`src/rtl/alu_add_pipe.sv`:
```
// Two-stage pipelined 32-bit add/subtract built around an external 8-slice carry-lookahead unit.
// Optional saturation on signed overflow is enabled with `define ALU_ADD_PIPE_SAT_EN (adds port IN_SAT).
module alu_add_pipe #(
    parameter int TAG_WIDTH = 4
) (
    input  logic                 CLK,
    input  logic                 N_RST,
    input  logic                 IN_VALID,
    output logic                 IN_READY,
    input  logic [1:0]           IN_OP,
    input  logic [31:0]          IN_A,
    input  logic [31:0]          IN_B,
    input  logic                 IN_CF,
    input  logic [TAG_WIDTH-1:0] IN_TAG,
`ifdef ALU_ADD_PIPE_SAT_EN
    input  logic                 IN_SAT,
`endif
    output logic                 LA_C_IN,
    output logic [7:0]           LA_P,
    output logic [7:0]           LA_G,
    input  logic [7:0]           LA_CARRYS,
    output logic                 OUT_VALID,
    input  logic                 OUT_READY,
    output logic [31:0]          OUT_RESULT,
    output logic [3:0]           OUT_FLAGS,
    output logic [TAG_WIDTH-1:0] OUT_TAG
);

    logic [31:0]          b_eff;
    logic                 cin_d;
    logic [31:0]          s0n_d, s1n_d;
    logic [7:0]           p_d, g_d;

    logic                 s1v_q, s1v_d;
    logic [31:0]          s0n_q, s1n_q;
    logic [7:0]           p_q, g_q;
    logic                 cin_q, a31_q, b31_q;
    logic [TAG_WIDTH-1:0] tag1_q;
    logic                 sat_q;

    logic                 out_valid_q, out_valid_d;
    logic [31:0]          res_q, res_d, raw_res;
    logic [3:0]           flags_q, flags_d;
    logic [TAG_WIDTH-1:0] tag_q;
    logic [7:0]           slice_cin;
    logic                 ovf;

    logic                 in_fire, s2_load;

    assign s2_load  = s1v_q && (!out_valid_q || OUT_READY);
    assign IN_READY = !s1v_q || !out_valid_q || OUT_READY;
    assign in_fire  = IN_VALID && IN_READY;

    // Stage 1: operand prep and per-slice speculative sums
    assign b_eff = IN_OP[0] ? ~IN_B : IN_B;
    assign cin_d = IN_OP[1] ? IN_CF : IN_OP[0];

    for (genvar i = 0; i < 8; i++) begin : g_slice
        logic [4:0] sum0, sum1;
        assign sum0 = {1'b0, IN_A[4*i +: 4]} + {1'b0, b_eff[4*i +: 4]};
        assign sum1 = sum0 + 5'd1;
        assign s0n_d[4*i +: 4] = sum0[3:0];
        assign s1n_d[4*i +: 4] = sum1[3:0];
        assign g_d[i] = sum0[4];
        assign p_d[i] = sum1[4];
    end

    always_comb begin
        s1v_d = s1v_q;
        if (in_fire)
            s1v_d = 1'b1;
        else if (s2_load)
            s1v_d = 1'b0;
    end

    always_ff @(posedge CLK) begin
        if (in_fire) begin
            s0n_q  <= s0n_d;
            s1n_q  <= s1n_d;
            p_q    <= p_d;
            g_q    <= g_d;
            cin_q  <= cin_d;
            a31_q  <= IN_A[31];
            b31_q  <= b_eff[31];
            tag1_q <= IN_TAG;
`ifdef ALU_ADD_PIPE_SAT_EN
            sat_q  <= IN_SAT;
`else
            sat_q  <= 1'b0;
`endif
        end
    end

    // The lookahead unit sees only the held stage-1 state, never the live inputs
    assign LA_C_IN = cin_q;
    assign LA_P    = p_q;
    assign LA_G    = g_q;

    // Stage 2: carry-select per slice, flags, optional saturation
    assign slice_cin = {LA_CARRYS[6:0], cin_q};

    for (genvar i = 0; i < 8; i++) begin : g_sel
        assign raw_res[4*i +: 4] = slice_cin[i] ? s1n_q[4*i +: 4] : s0n_q[4*i +: 4];
    end

    assign ovf = (a31_q == b31_q) && (raw_res[31] != a31_q);

    always_comb begin
        res_d = raw_res;
        if (sat_q && ovf)
            res_d = a31_q ? 32'h8000_0000 : 32'h7FFF_FFFF;
        flags_d = {res_d[31], (res_d == 32'd0), LA_CARRYS[7], ovf};
    end

    always_comb begin
        out_valid_d = out_valid_q;
        if (s2_load)
            out_valid_d = 1'b1;
        else if (OUT_READY)
            out_valid_d = 1'b0;
    end

    always_ff @(posedge CLK) begin
        if (!N_RST) begin
            s1v_q       <= 1'b0;
            out_valid_q <= 1'b0;
            res_q       <= '0;
            flags_q     <= '0;
            tag_q       <= '0;
        end else begin
            s1v_q       <= s1v_d;
            out_valid_q <= out_valid_d;
            if (s2_load) begin
                res_q   <= res_d;
                flags_q <= flags_d;
                tag_q   <= tag1_q;
            end
        end
    end

    assign OUT_VALID  = out_valid_q;
    assign OUT_RESULT = res_q;
    assign OUT_FLAGS  = flags_q;
    assign OUT_TAG    = tag_q;

endmodule

```
`config.mk`:
```
export PLATFORM = asap7
export DESIGN_NAME = alu_add_pipe
export DESIGN_NICKNAME = d
export VERILOG_FILES = /design/src/rtl/alu_add_pipe.sv
export SDC_FILE = /design/constraint.sdc
export NUM_CORES = 1
export LEC_CHECK = 0
export BUFFER_PORTS_ARGS = -buffer_cell BUFx2_ASAP7_75t_R
export CAP_MARGIN = 20
export CORE_UTILIZATION = 50
export CORNER = TC
export DETAILED_ROUTE_END_ITERATION = 8
export GPL_ROUTABILITY_DRIVEN = 0
export PLACE_DENSITY_LB_ADDON = 0.15
export SLEW_MARGIN = 30
export SYNTH_ARGS = -nofsm -noshare
export SYNTH_HDL_FRONTEND = slang
export SYNTH_SLANG_ARGS = --single-unit
export TNS_END_PERCENT = 20
```
`constraint.sdc`:
```
# times in ps, capacitances in fF
create_clock -name CLK -period 435 [get_ports CLK]
set_input_delay 21.75 -clock CLK [delete_from_list [all_inputs] [get_ports CLK]]
set_output_delay 21.75 -clock CLK [all_outputs]
set_load 2 [all_outputs]
```
* Word level (Yosys, flattened, before mapping) *
Cells that the tools add are included.

word-level totals
  bits in registers = 129
  word-level logic and storage cells = 57

operators by class
  $add $sub $neg = 16
  equal/unequal tests = 2
  multiplexer cells = 14
  bitwise logic cells = 1
  reductions and logical operators = 11

operators by type and width
  operator             number
  $add 4x4->5          8
  $add 5x1->5 const B  8
  $logic_not 32->1     1
  $mux 32              1
  $mux 4               8
  $not 32->32          1
  $mux 1               5
  $reduce_bool 2->1    2
  $logic_and 1x1->1    3
  $logic_or 1x1->1     3
  $logic_not 1->1      2
  $eq 1x1->1           1
  $ne 1x1->1           1

* Longest topological paths before layout *
Gate-level depths: netlist (run 1).

  depth after elaboration = 5
  gate-level depth with buffers = 11

* Worst setup path before layout (run 1) *
Ideal clock, no wire load.

  kind = input port to flip-flop
  from = input port IN_OP[0]
  to = register s1n_q[19]
  arrival = 324.4 ps
  required time = 415.0 ps
  slack = 90.6 ps
  stages = 9
  cells stage by stage = BUFx6f BUFx2 BUFx2 OA21x2 AO21x1 OA211x2 FAx1 XOR2x2 AO21x1

between the ends
  word-level cells in the longest chain between the ends = 3

ends and longest elaborated chain
  what                  RTL line  RTL
  start, declared       10        input logic [1:0] IN_OP,
  $mux 32               55        assign b_eff = IN_OP[0] ? ~IN_B : IN_B;
  $add 4x4->5           60        assign sum0 = {1'b0, IN_A[4*i +: 4]} + {1'b0, b_eff[4*i +: 4]};
  $add 5x1->5           61        assign sum1 = sum0 + 5'd1;
  end signal, assigned  79        s1n_q <= s1n_d;
  end, declared         35        logic [31:0] s0n_q, s1n_q;

No other way between the ends.
A chain may end at the register's enable or synchronous reset.

* Worst setup path in the final report (run 1) *
  from = register s1v_q
  to = register cin_q (netlist: LA_C_IN)

between the ends
  word-level cells in the longest chain between the ends = 4

ends and longest elaborated chain
  what                            RTL line  RTL
  start, declared                 34        logic s1v_q, s1v_d;
  start signal, assigned          131       s1v_q <= s1v_d;
  $logic_not 1->1                 51        assign IN_READY = !s1v_q || !out_valid_q || OUT_READY;
  $logic_or 1x1->1 (2 in series)  51
  $logic_and 1x1->1               52        assign in_fire = IN_VALID && IN_READY;
  end signal, assigned            82        cin_q <= cin_d;
  end, declared                   37        logic cin_q, a31_q, b31_q;

No other way between the ends.

==> results of run 1 <==
## worst max path at each step
stage | to | depth (start not counted) | slack, ps
2_1_floorplan | s1n_q[19] | 9 | 91
3_3_place_gp | s1n_q[30] | 9 | 80
3_5_place_dp | s1n_q[19] | 9 | 77
4_1_cts | LA_C_IN | 7 | 85
5_1_grt | LA_C_IN | 7 | 70
6_report | LA_C_IN | 7 | 84
## sequential cells by signal, summed over array words and instances (netlist names)
name	count
s0n_q	32
s1n_q	32
OUT_RESULT	32
LA_P	8
s1v_q	1
LA_C_IN	1
OUT_FLAGS	3
tag1_q	4
a31_q	1
b31_q	1
LA_G	8
OUT_VALID	1
OUT_TAG	4
## through the flow
stage,power [mW],cell area (sq um),setup WS (ps),cells,util
after floorplan,0.812,112,90.6,865,-
after global placement,0.882,123,80.0,1086,0.557
after detailed placement,0.885,124,76.9,1089,0.559
after CTS,1.34,133,84.8,1151,0.599
after global routing,1.37,133,70.5,1152,0.599
final,1.33,133,83.9,1152,0.599
## timing repair
action	in CTS	in global routing
setup buffers	0	0
gates resized for setup	0	0
hold buffers	31	1
endpoints found under the hold margin	21	1
## worst register-to-register path, delay by kind of cell, from the launching register on
| kind | cells | stage delay (ps) |
|---|---|---|
| compound gates | 2 | 53 |
| flops | 1 | 65 |
| buf+inv | 3 | 89 |
| simple gates | 2 | 131 |
## layer usage
metal,wire (um),track usage
M2,955,0.228
M6,0,0
M5,73,0.0254
M3,882,0.159
M7,0,0
M4,172,0.0302
## cells in the mapped netlist (all sizes together)
| master | n |
|---|---|
| OR2 | 14 |
| INV | 106 |
| AND3 | 27 |
| XOR2 | 66 |
| OR3 | 7 |
| OAI21 | 5 |
| NAND2 | 70 |
| XNOR2 | 34 |
| AOI211 | 14 |
| OA211 | 49 |
| AOI21 | 25 |
| DFFHQN | 128 |
| AO32 | 2 |
| AND2 | 46 |
| AOI22 | 5 |
| NAND3 | 8 |
| AND4 | 11 |
| NOR2 | 51 |
| FA | 9 |
| AOI221 | 5 |
| AND5 | 1 |
| AO221 | 5 |
| BUF | 43 |
| AO22 | 2 |
| AO21 | 84 |
| OR4 | 11 |
| NOR3 | 1 |
| OA21 | 27 |
| MAJ | 9 |
## report_power, final
group | internal (mW) | total (mW) | switching (mW) | leakage (nW)
Clock | 0.309 | 0.451 | 0.142 | 9.82
Combinational | 0.210 | 0.392 | 0.182 | 68.5
Sequential | 0.446 | 0.487 | 0.0408 | 29.2
## placed cells by master, fill, tap and decap left out, drive strengths merged, types with 5 or more instances in the layout
| cell type | netlist | final |
|---|---|---|
| OA211 | 49 | 49 |
| AO221 | 5 | 5 |
| AOI22 | 5 | 5 |
| OR3 | 7 | 7 |
| OR4 | 11 | 11 |
| MAJ | 9 | 9 |
| AOI211 | 14 | 14 |
| XOR2 | 66 | 66 |
| AOI21 | 25 | 25 |
| AND3 | 27 | 27 |
| OAI21 | 5 | 5 |
| OA21 | 27 | 27 |
| BUF | 43 | 218 |
| NAND2 | 70 | 70 |
| NAND3 | 8 | 8 |
| DFFHQN | 128 | 128 |
| FA | 9 | 9 |
| AND4 | 11 | 11 |
| AOI221 | 5 | 5 |
| AND2 | 46 | 46 |
| XNOR2 | 34 | 34 |
| NOR2 | 51 | 51 |
| OR2 | 14 | 14 |
| AO21 | 84 | 84 |
| INV | 106 | 108 |
## cell families (layout without fill, tap and decap cells)
| family | count (synthesis) | count (layout) | synth area share |
|---|---|---|---|
| xor+xnor | 100 | 100 | 0.143 |
| compound gates | 223 | 223 | 0.221 |
| simple gates | 247 | 247 | 0.202 |
| buf+inv | 149 | 326 | 0.0721 |
| fa+ha+maj | 18 | 18 | 0.0270 |
| flops | 128 | 128 | 0.334 |
## cell type report
type / count / area [sq um] / share of cell area
clock buffer: 29 / 6.40 / 0.0482
clock inverter: 2 / 0.146 / 0.00110
inverter: 106 / 4.64 / 0.0349
multi-input combinational: 588 / 66.4 / 0.501
sequential: 128 / 37.3 / 0.281
tap: 110 / 3.21 / 0.0242
timing repair buffer: 189 / 14.5 / 0.110
==> flow_metrics.tcl, run 1 <==
set metrics [dict create \
    clock_latency_ps 83 \
    cp.arrival_ps 420 \
    synth-seq-cells 128 \
    wl_per_cell_um 1.81 \
    clock_sinks 128 \
    fill_cells 1203 \
    track_usage 0.0897 \
    tritoncts "done" \
    die_area_sq_um 287 \
    final_nets 1122 \
    worst_slew_pin_slew_ps 198 \
    worstSetupPathType "reg2reg" \
    firstDrtPassIters 4 \
    netlist.area_leader.share 0.334 \
    fp.dieH_um 17.0 \
    path_delay_family "simple AND/OR/NAND/NOR gates" \
    yosysWarnings 1 \
    h-tree-depth 4 \
    grt_remaining_overflow 0 \
    whs_ps 2.65 \
    netlist.top_cell.by_area "DFFHQNx1" \
    hpwl_mm 1.62 \
    numCtsBuffers 17 \
    r2r_cells 7 \
    rr_startpoint "s1v_q" \
    num_rows 55 \
    reg2reg_to "LA_C_IN" \
    slew_violations 0 \
    synth_area_leaders "DFFHQNx1 33%, XOR2x2 9.5%, AO21x1 6.6%" \
    clock_path_buffers 2 \
    ant_nets 0 \
    io_buffers 141 \
    whs_endpoint "s1n_q[7]" \
    areaGrowthSynthToFinish_pct 18.7 \
    worstHoldStart "IN_A[6]" \
    critPathMaxFanout 20 \
    p_leak_nw 107 \
    ir_drop_uv 4050 \
    finalSetupViolations 0 \
    status "completed" \
    tns_ps 0 \
    yosysUniqueCellTypes 32 \
    finClkSkew_ps 4.84 \
    finalCritPeriodShare 0.807 \
    rsz0062_at_grt "no" \
    n_antenna_cell 0 \
    ys_seq_area_frac 0.334 \
    crit_path_end_kind "register" \
    syn_area_per_cell_sq_um 0.129 \
    totalWireLength_mm 2.08 \
    fmax_mhz 2850 \
    cts.clk_slew.worst_paths_ps 14 \
    grt_pass1_vias 7145 \
    crit_required_ps 504 \
    clockRootBuffer "BUFx4" \
    crit_chain "OR3x1 > AND2x2 > BUFx6f > OA211x2 > BUFx2 > AOI21x1 > BUFx2" \
    cap_violations 0 \
    power_density_nw_per_um2 10000 \
    cpMaxStageDelayCell "DFFHQNx1" \
    slew_headroom 0.382 \
    fin_crit_ps 351 \
    drc 0 \
    core_sq_um 221 \
    synth_area_sq_um 112 \
    startpoint "s1v_q" \
    crit_top_cell "BUFx2" \
    first_iter_violations 186 \
    drive_gt1_frac 0.446 \
    start_util 0.505 \
    worst-path-buf-inv 3 \
    synthCells 865 \
    max_stage_delay_ps 65 \
    viasPerCell 6.64 \
    die_width_um 17.0 \
    num_vias 7648 \
    grt_max_degree 49 \
    reg2reg_slack_ps 84 \
    hold_path.class "in2reg" \
    hold_depth 5 \
    startpoint_type "register" \
    hold_viol 0 \
    grt_pass1_wl_mm 3.36 \
    io_pins 142 \
    syn-num-nets 957 \
]
(Power assumes the default switching activity.)
==> run 2: changes to the inputs <==
==> constraint.sdc (replaced) <==
# times in ps, capacitances in fF
create_clock -name CLK -period 321 [get_ports CLK]
set_input_delay 16.05 -clock CLK [delete_from_list [all_inputs] [get_ports CLK]]
set_output_delay 16.05 -clock CLK [all_outputs]
set_load 2 [all_outputs]
==> flow_metrics.tcl, run 2 (same netlist as run 1, synthesis figures left out) <==
set metrics [dict create \
    grt_remaining_overflow 0 \
    postCtsSetupRepairBufs 0 \
    grt_max_degree 42 \
    grt_pass1_vias 7282 \
    viasPerCell 6.52 \
    cp.arrival_ps 363 \
    h-tree-depth 4 \
    io_buffers 141 \
    power_density_nw_per_um2 13400 \
    tns_ps 0 \
    totalWireLength_mm 2.11 \
    clock_latency_ps 85 \
    cts_resized 0 \
    drc 0 \
    start_util 0.505 \
    crit_required_ps 391 \
    grt_pass1_wl_mm 3.40 \
    critPathMaxFanout 28 \
    ant_nets 0 \
    fin_crit_ps 293 \
    placed_area_sq_um 126 \
    core_sq_um 221 \
    die_width_um 17.0 \
    startpoint_type "register" \
    whs_ps 1.05 \
    finalSetupViolations 0 \
    slew_headroom 0.577 \
    hold_path.class "in2reg" \
    status "completed" \
    fp.dieH_um 17.0 \
    total_power_mw 1.82 \
    drive_gt1_frac 0.466 \
    wl_per_cell_um 1.77 \
    power.switching_mw 0.501 \
    io_pins 142 \
    num_vias 7767 \
    numCtsBuffers 17 \
    crit_path_end_kind "register" \
    cap_violations 0 \
    combPwrFrac 0.303 \
    areaGrowthSynthToFinish_pct 21.3 \
    seqPwrFrac 0.361 \
    rsz0062_at_grt "no" \
    worst_slew_pin_slew_ps 135 \
    fmax_mhz 3410 \
    hold_viol 0 \
    final_nets 1160 \
    stdcell_count 1191 \
    finalCritPeriodShare 0.913 \
    worstSetupPathType "reg2reg" \
    fill_cells 1207 \
    final_cell_mix "187 x BUFx2, 128 x DFFHQNx1, 106 x INVx1, 84 x AO21x1, 70 x NAND2x1" \
    multi_input_area_sq_um 66.4 \
    seq_area_sq_um 37.3 \
    first_iter_violations 152 \
    clkPwrFrac 0.336 \
    clock_path_buffers 2 \
    place_inst 1115 \
    intPower_mw 1.32 \
    die_area_sq_um 287 \
    tritoncts "done" \
    p_sw_frac 0.275 \
    num_rows 55 \
    ir_drop_uv 4830 \
    n_antenna_cell 0 \
    finClkSkew_ps 6.95 \
    postLayoutCoreUtil 0.613 \
    slew_violations 0 \
    clockRootBuffer "BUFx4" \
    p_leak_nw 111 \
    track_usage 0.0905 \
    cts.clk_slew.worst_paths_ps 15 \
    final_area_sq_um 136 \
    firstDrtPassIters 3 \
    final_common_cell "BUFx2" \
    clock_sinks 128 \
    worst_slack_ps 28.1 \
    hpwl_mm 1.64 \
    pre_cts_ws_ps -11.9 \
]
## run 2: final timing paths
check	start	to	slack, ps	cells past startpoint
worst max-delay path	OUT_VALID	s1n_q[7]	28	5
worst min register to register	s0n_q[29]	s0n_q[29]	53	1
worst min-delay path	IN_A[14]	s1n_q[15]	1	5
worst max register to register	OUT_VALID	s1n_q[7]	28	5
## run 2: critical path, stage by stage, from the launching register on
cell and delay, ps:
DFFHQNx1 59, OR3x1 45, AND2x2 58, BUFx6f 44
OA211x2 48, AOI221x1 14
## run 2: power by group through the flow
stage	Combinational (mW)	Sequential, mW	Clock (mW)
after floorplan	0.436	0.665	0
after global placement	0.542	0.672	0
after detailed placement	0.545	0.673	0
after CTS	0.556	0.659	0.615
after global routing	0.581	0.664	0.631
final	0.553	0.659	0.613
## run 2: area by class of cell
cell class / instances / area share
multi-input cells: 588 / 0.490
well taps: 110 / 0.0236
inverters: 106 / 0.0342
flip-flops and latches: 128 / 0.275
clock inverters: 2 / 0.00107
clock buffers: 30 / 0.0474
repair buffers: 227 / 0.129
## run 2: metal layers
layer | track usage | routed length (um)
M3 | 0.160 | 915
M7 | 0 | 0
M2 | 0.231 | 951
M6 | 0 | 0
M5 | 0.0212 | 56
M4 | 0.0341 | 185
## run 2: what timing repair did
| action | 4_1_cts | 5_1_grt |
|---|---|---|
| setup endpoints to repair | 0 | 0 |
| endpoints found under the hold margin | 36 | 1 |
| hold buffers | 43 | 1 |
==> run 3: changes to the inputs <==
--- a/config.mk
+++ b/config.mk
@@ -12,6 +12,7 @@
 export DETAILED_ROUTE_END_ITERATION = 8
 export GPL_ROUTABILITY_DRIVEN = 0
 export PLACE_DENSITY_LB_ADDON = 0.15
+export SETUP_SLACK_MARGIN = 40.0
 export SLEW_MARGIN = 30
 export SYNTH_ARGS = -nofsm -noshare
 export SYNTH_HDL_FRONTEND = slang
==> constraint.sdc (replaced) <==
# times in ps, capacitances in fF
create_clock -name CLK -period 360 [get_ports CLK]
set_input_delay 18 -clock CLK [delete_from_list [all_inputs] [get_ports CLK]]
set_output_delay 18 -clock CLK [all_outputs]
set_load 2 [all_outputs]
==> flow_metrics.tcl, run 3 (same netlist as run 1, synthesis figures left out) <==
set metrics [dict create \
    ant_nets 0 \
    cp.arrival_ps 371 \
    fmax_mhz 3290 \
    clockRootBuffer "BUFx4" \
    worst_slew_pin_slew_ps 138 \
    finClkSkew_ps 5.70 \
    status "completed" \
    critPathMaxFanout 46 \
    io_pins 142 \
    fp.dieH_um 17.0 \
    startpoint_type "register" \
    cap_violations 0 \
    total_power_mw 1.48 \
    tritoncts "done" \
    track_usage 0.0895 \
    core_sq_um 221 \
    hpwl_mm 1.61 \
    h-tree-depth 4 \
    drive_gt1_frac 0.452 \
    slew_headroom 0.568 \
    path_delay_family "simple AND/OR/NAND/NOR gates" \
    firstDrtPassIters 4 \
    totalWireLength_mm 2.07 \
    finalCritPeriodShare 0.844 \
    wl_per_cell_um 1.78 \
    final_cell_mix "182 x BUFx2, 128 x DFFHQNx1, 106 x INVx1, 84 x AO21x1, 70 x NAND2x1" \
    drc 0 \
    final_common_cell "BUFx2" \
    max_stage_delay_ps 66 \
    crit_chain "OR3x2 > AND2x4 > BUFx6f > OA211x2 > AOI221x1" \
    hold_path.class "in2reg" \
    clock_sinks 128 \
    rsz0062_at_grt "no" \
    p_leak_nw 105 \
    finalSetupViolations 0 \
    numCtsBuffers 17 \
    first_iter_violations 124 \
    num_rows 55 \
    grt_remaining_overflow 0 \
    worst-path-buf-inv 1 \
    hold_viol 0 \
    slew_violations 0 \
    clock_latency_ps 84 \
    crit_required_ps 427 \
    fin_crit_ps 304 \
    cts.clk_slew.worst_paths_ps 15 \
    final_nets 1131 \
    die_area_sq_um 287 \
    tns_ps 0 \
    worstSetupPathType "reg2reg" \
    areaGrowthSynthToFinish_pct 17.7 \
    die_width_um 17.0 \
    crit_path_end_kind "register" \
    n_antenna_cell 0 \
    grt_pass1_vias 7039 \
    start_util 0.505 \
    grt_max_degree 47 \
    cpMaxStageDelayCell "DFFHQNx1" \
    io_buffers 141 \
    clock_path_buffers 2 \
    num_vias 7726 \
    grt_pass1_wl_mm 3.36 \
    viasPerCell 6.65 \
    power_density_nw_per_um2 11200 \
    ir_drop_uv 3920 \
]
[run 3: power by group]
group | leakage, nW | internal [mW] | switching, mW
clock network | 6.75 | 0.242 | 0.172
registers | 29.2 | 0.539 | 0.0483
logic | 69.1 | 0.255 | 0.222
total | 105 | 1.04 | 0.442
[run 3: cell type report]
class,count,area [sq um]
fillers,1251,89.7
clock inverters,8,0.612
clock buffers,24,4.23
inverters,106,4.64
flip-flops and latches,128,37.3
multi-input cells,588,66.5
well taps,110,3.21
repair buffers,198,15.1
[run 3: tightest hold or removal path, delay by kind of cell]
family	cells	cell delay, ps
compound gates	2	48
simple gates	1	10
buf+inv	1	22
[run 3: final timing paths]
path,from,end,slack [ps],cells past startpoint
setup / recovery,s1v_q,s1n_q[15],56,5
hold / removal,LA_CARRYS[2],OUT_RESULT[13],4,4
setup reg to reg,s1v_q,s1n_q[15],56,5
hold reg to reg,s0n_q[1],s0n_q[1],53,1
[run 3: per-layer routing]
metal,vias up,share of wire,GRT usage,routed length (um)
M7,-,0,0,0
M1,3203,-,-,-
M3,315,0.43,0.154,879
M6,0,0,0,0
M2,4135,0.46,0.230,948
M4,73,0.084,0.0311,173
M5,0,0.032,0.0268,67
[run 3: per-stage QoR]
step	hold slack [ps]	utilization	setup slack [ps]	instances	area [sq um]
2_1_floorplan	26.2	-	40.4	865	112
5_1_grt	0.242	0.595	44.6	1162	132
4_1_cts	0.403	0.594	53.3	1160	131
3_5_place_dp	51.8	0.559	16.0	1090	124
6_report	3.61	0.595	56.3	1162	132
3_3_place_gp	51.3	0.559	20.7	1090	124
[run 3: timing repair]
| item | in CTS | in global routing |
|---|---|---|
| setup endpoints to repair | 3 | 3 |
| endpoints found under the hold margin | 31 | 2 |
| setup buffers | 0 | 0 |
| hold buffers | 38 | 2 |
| resized for setup | 1 | 1 |
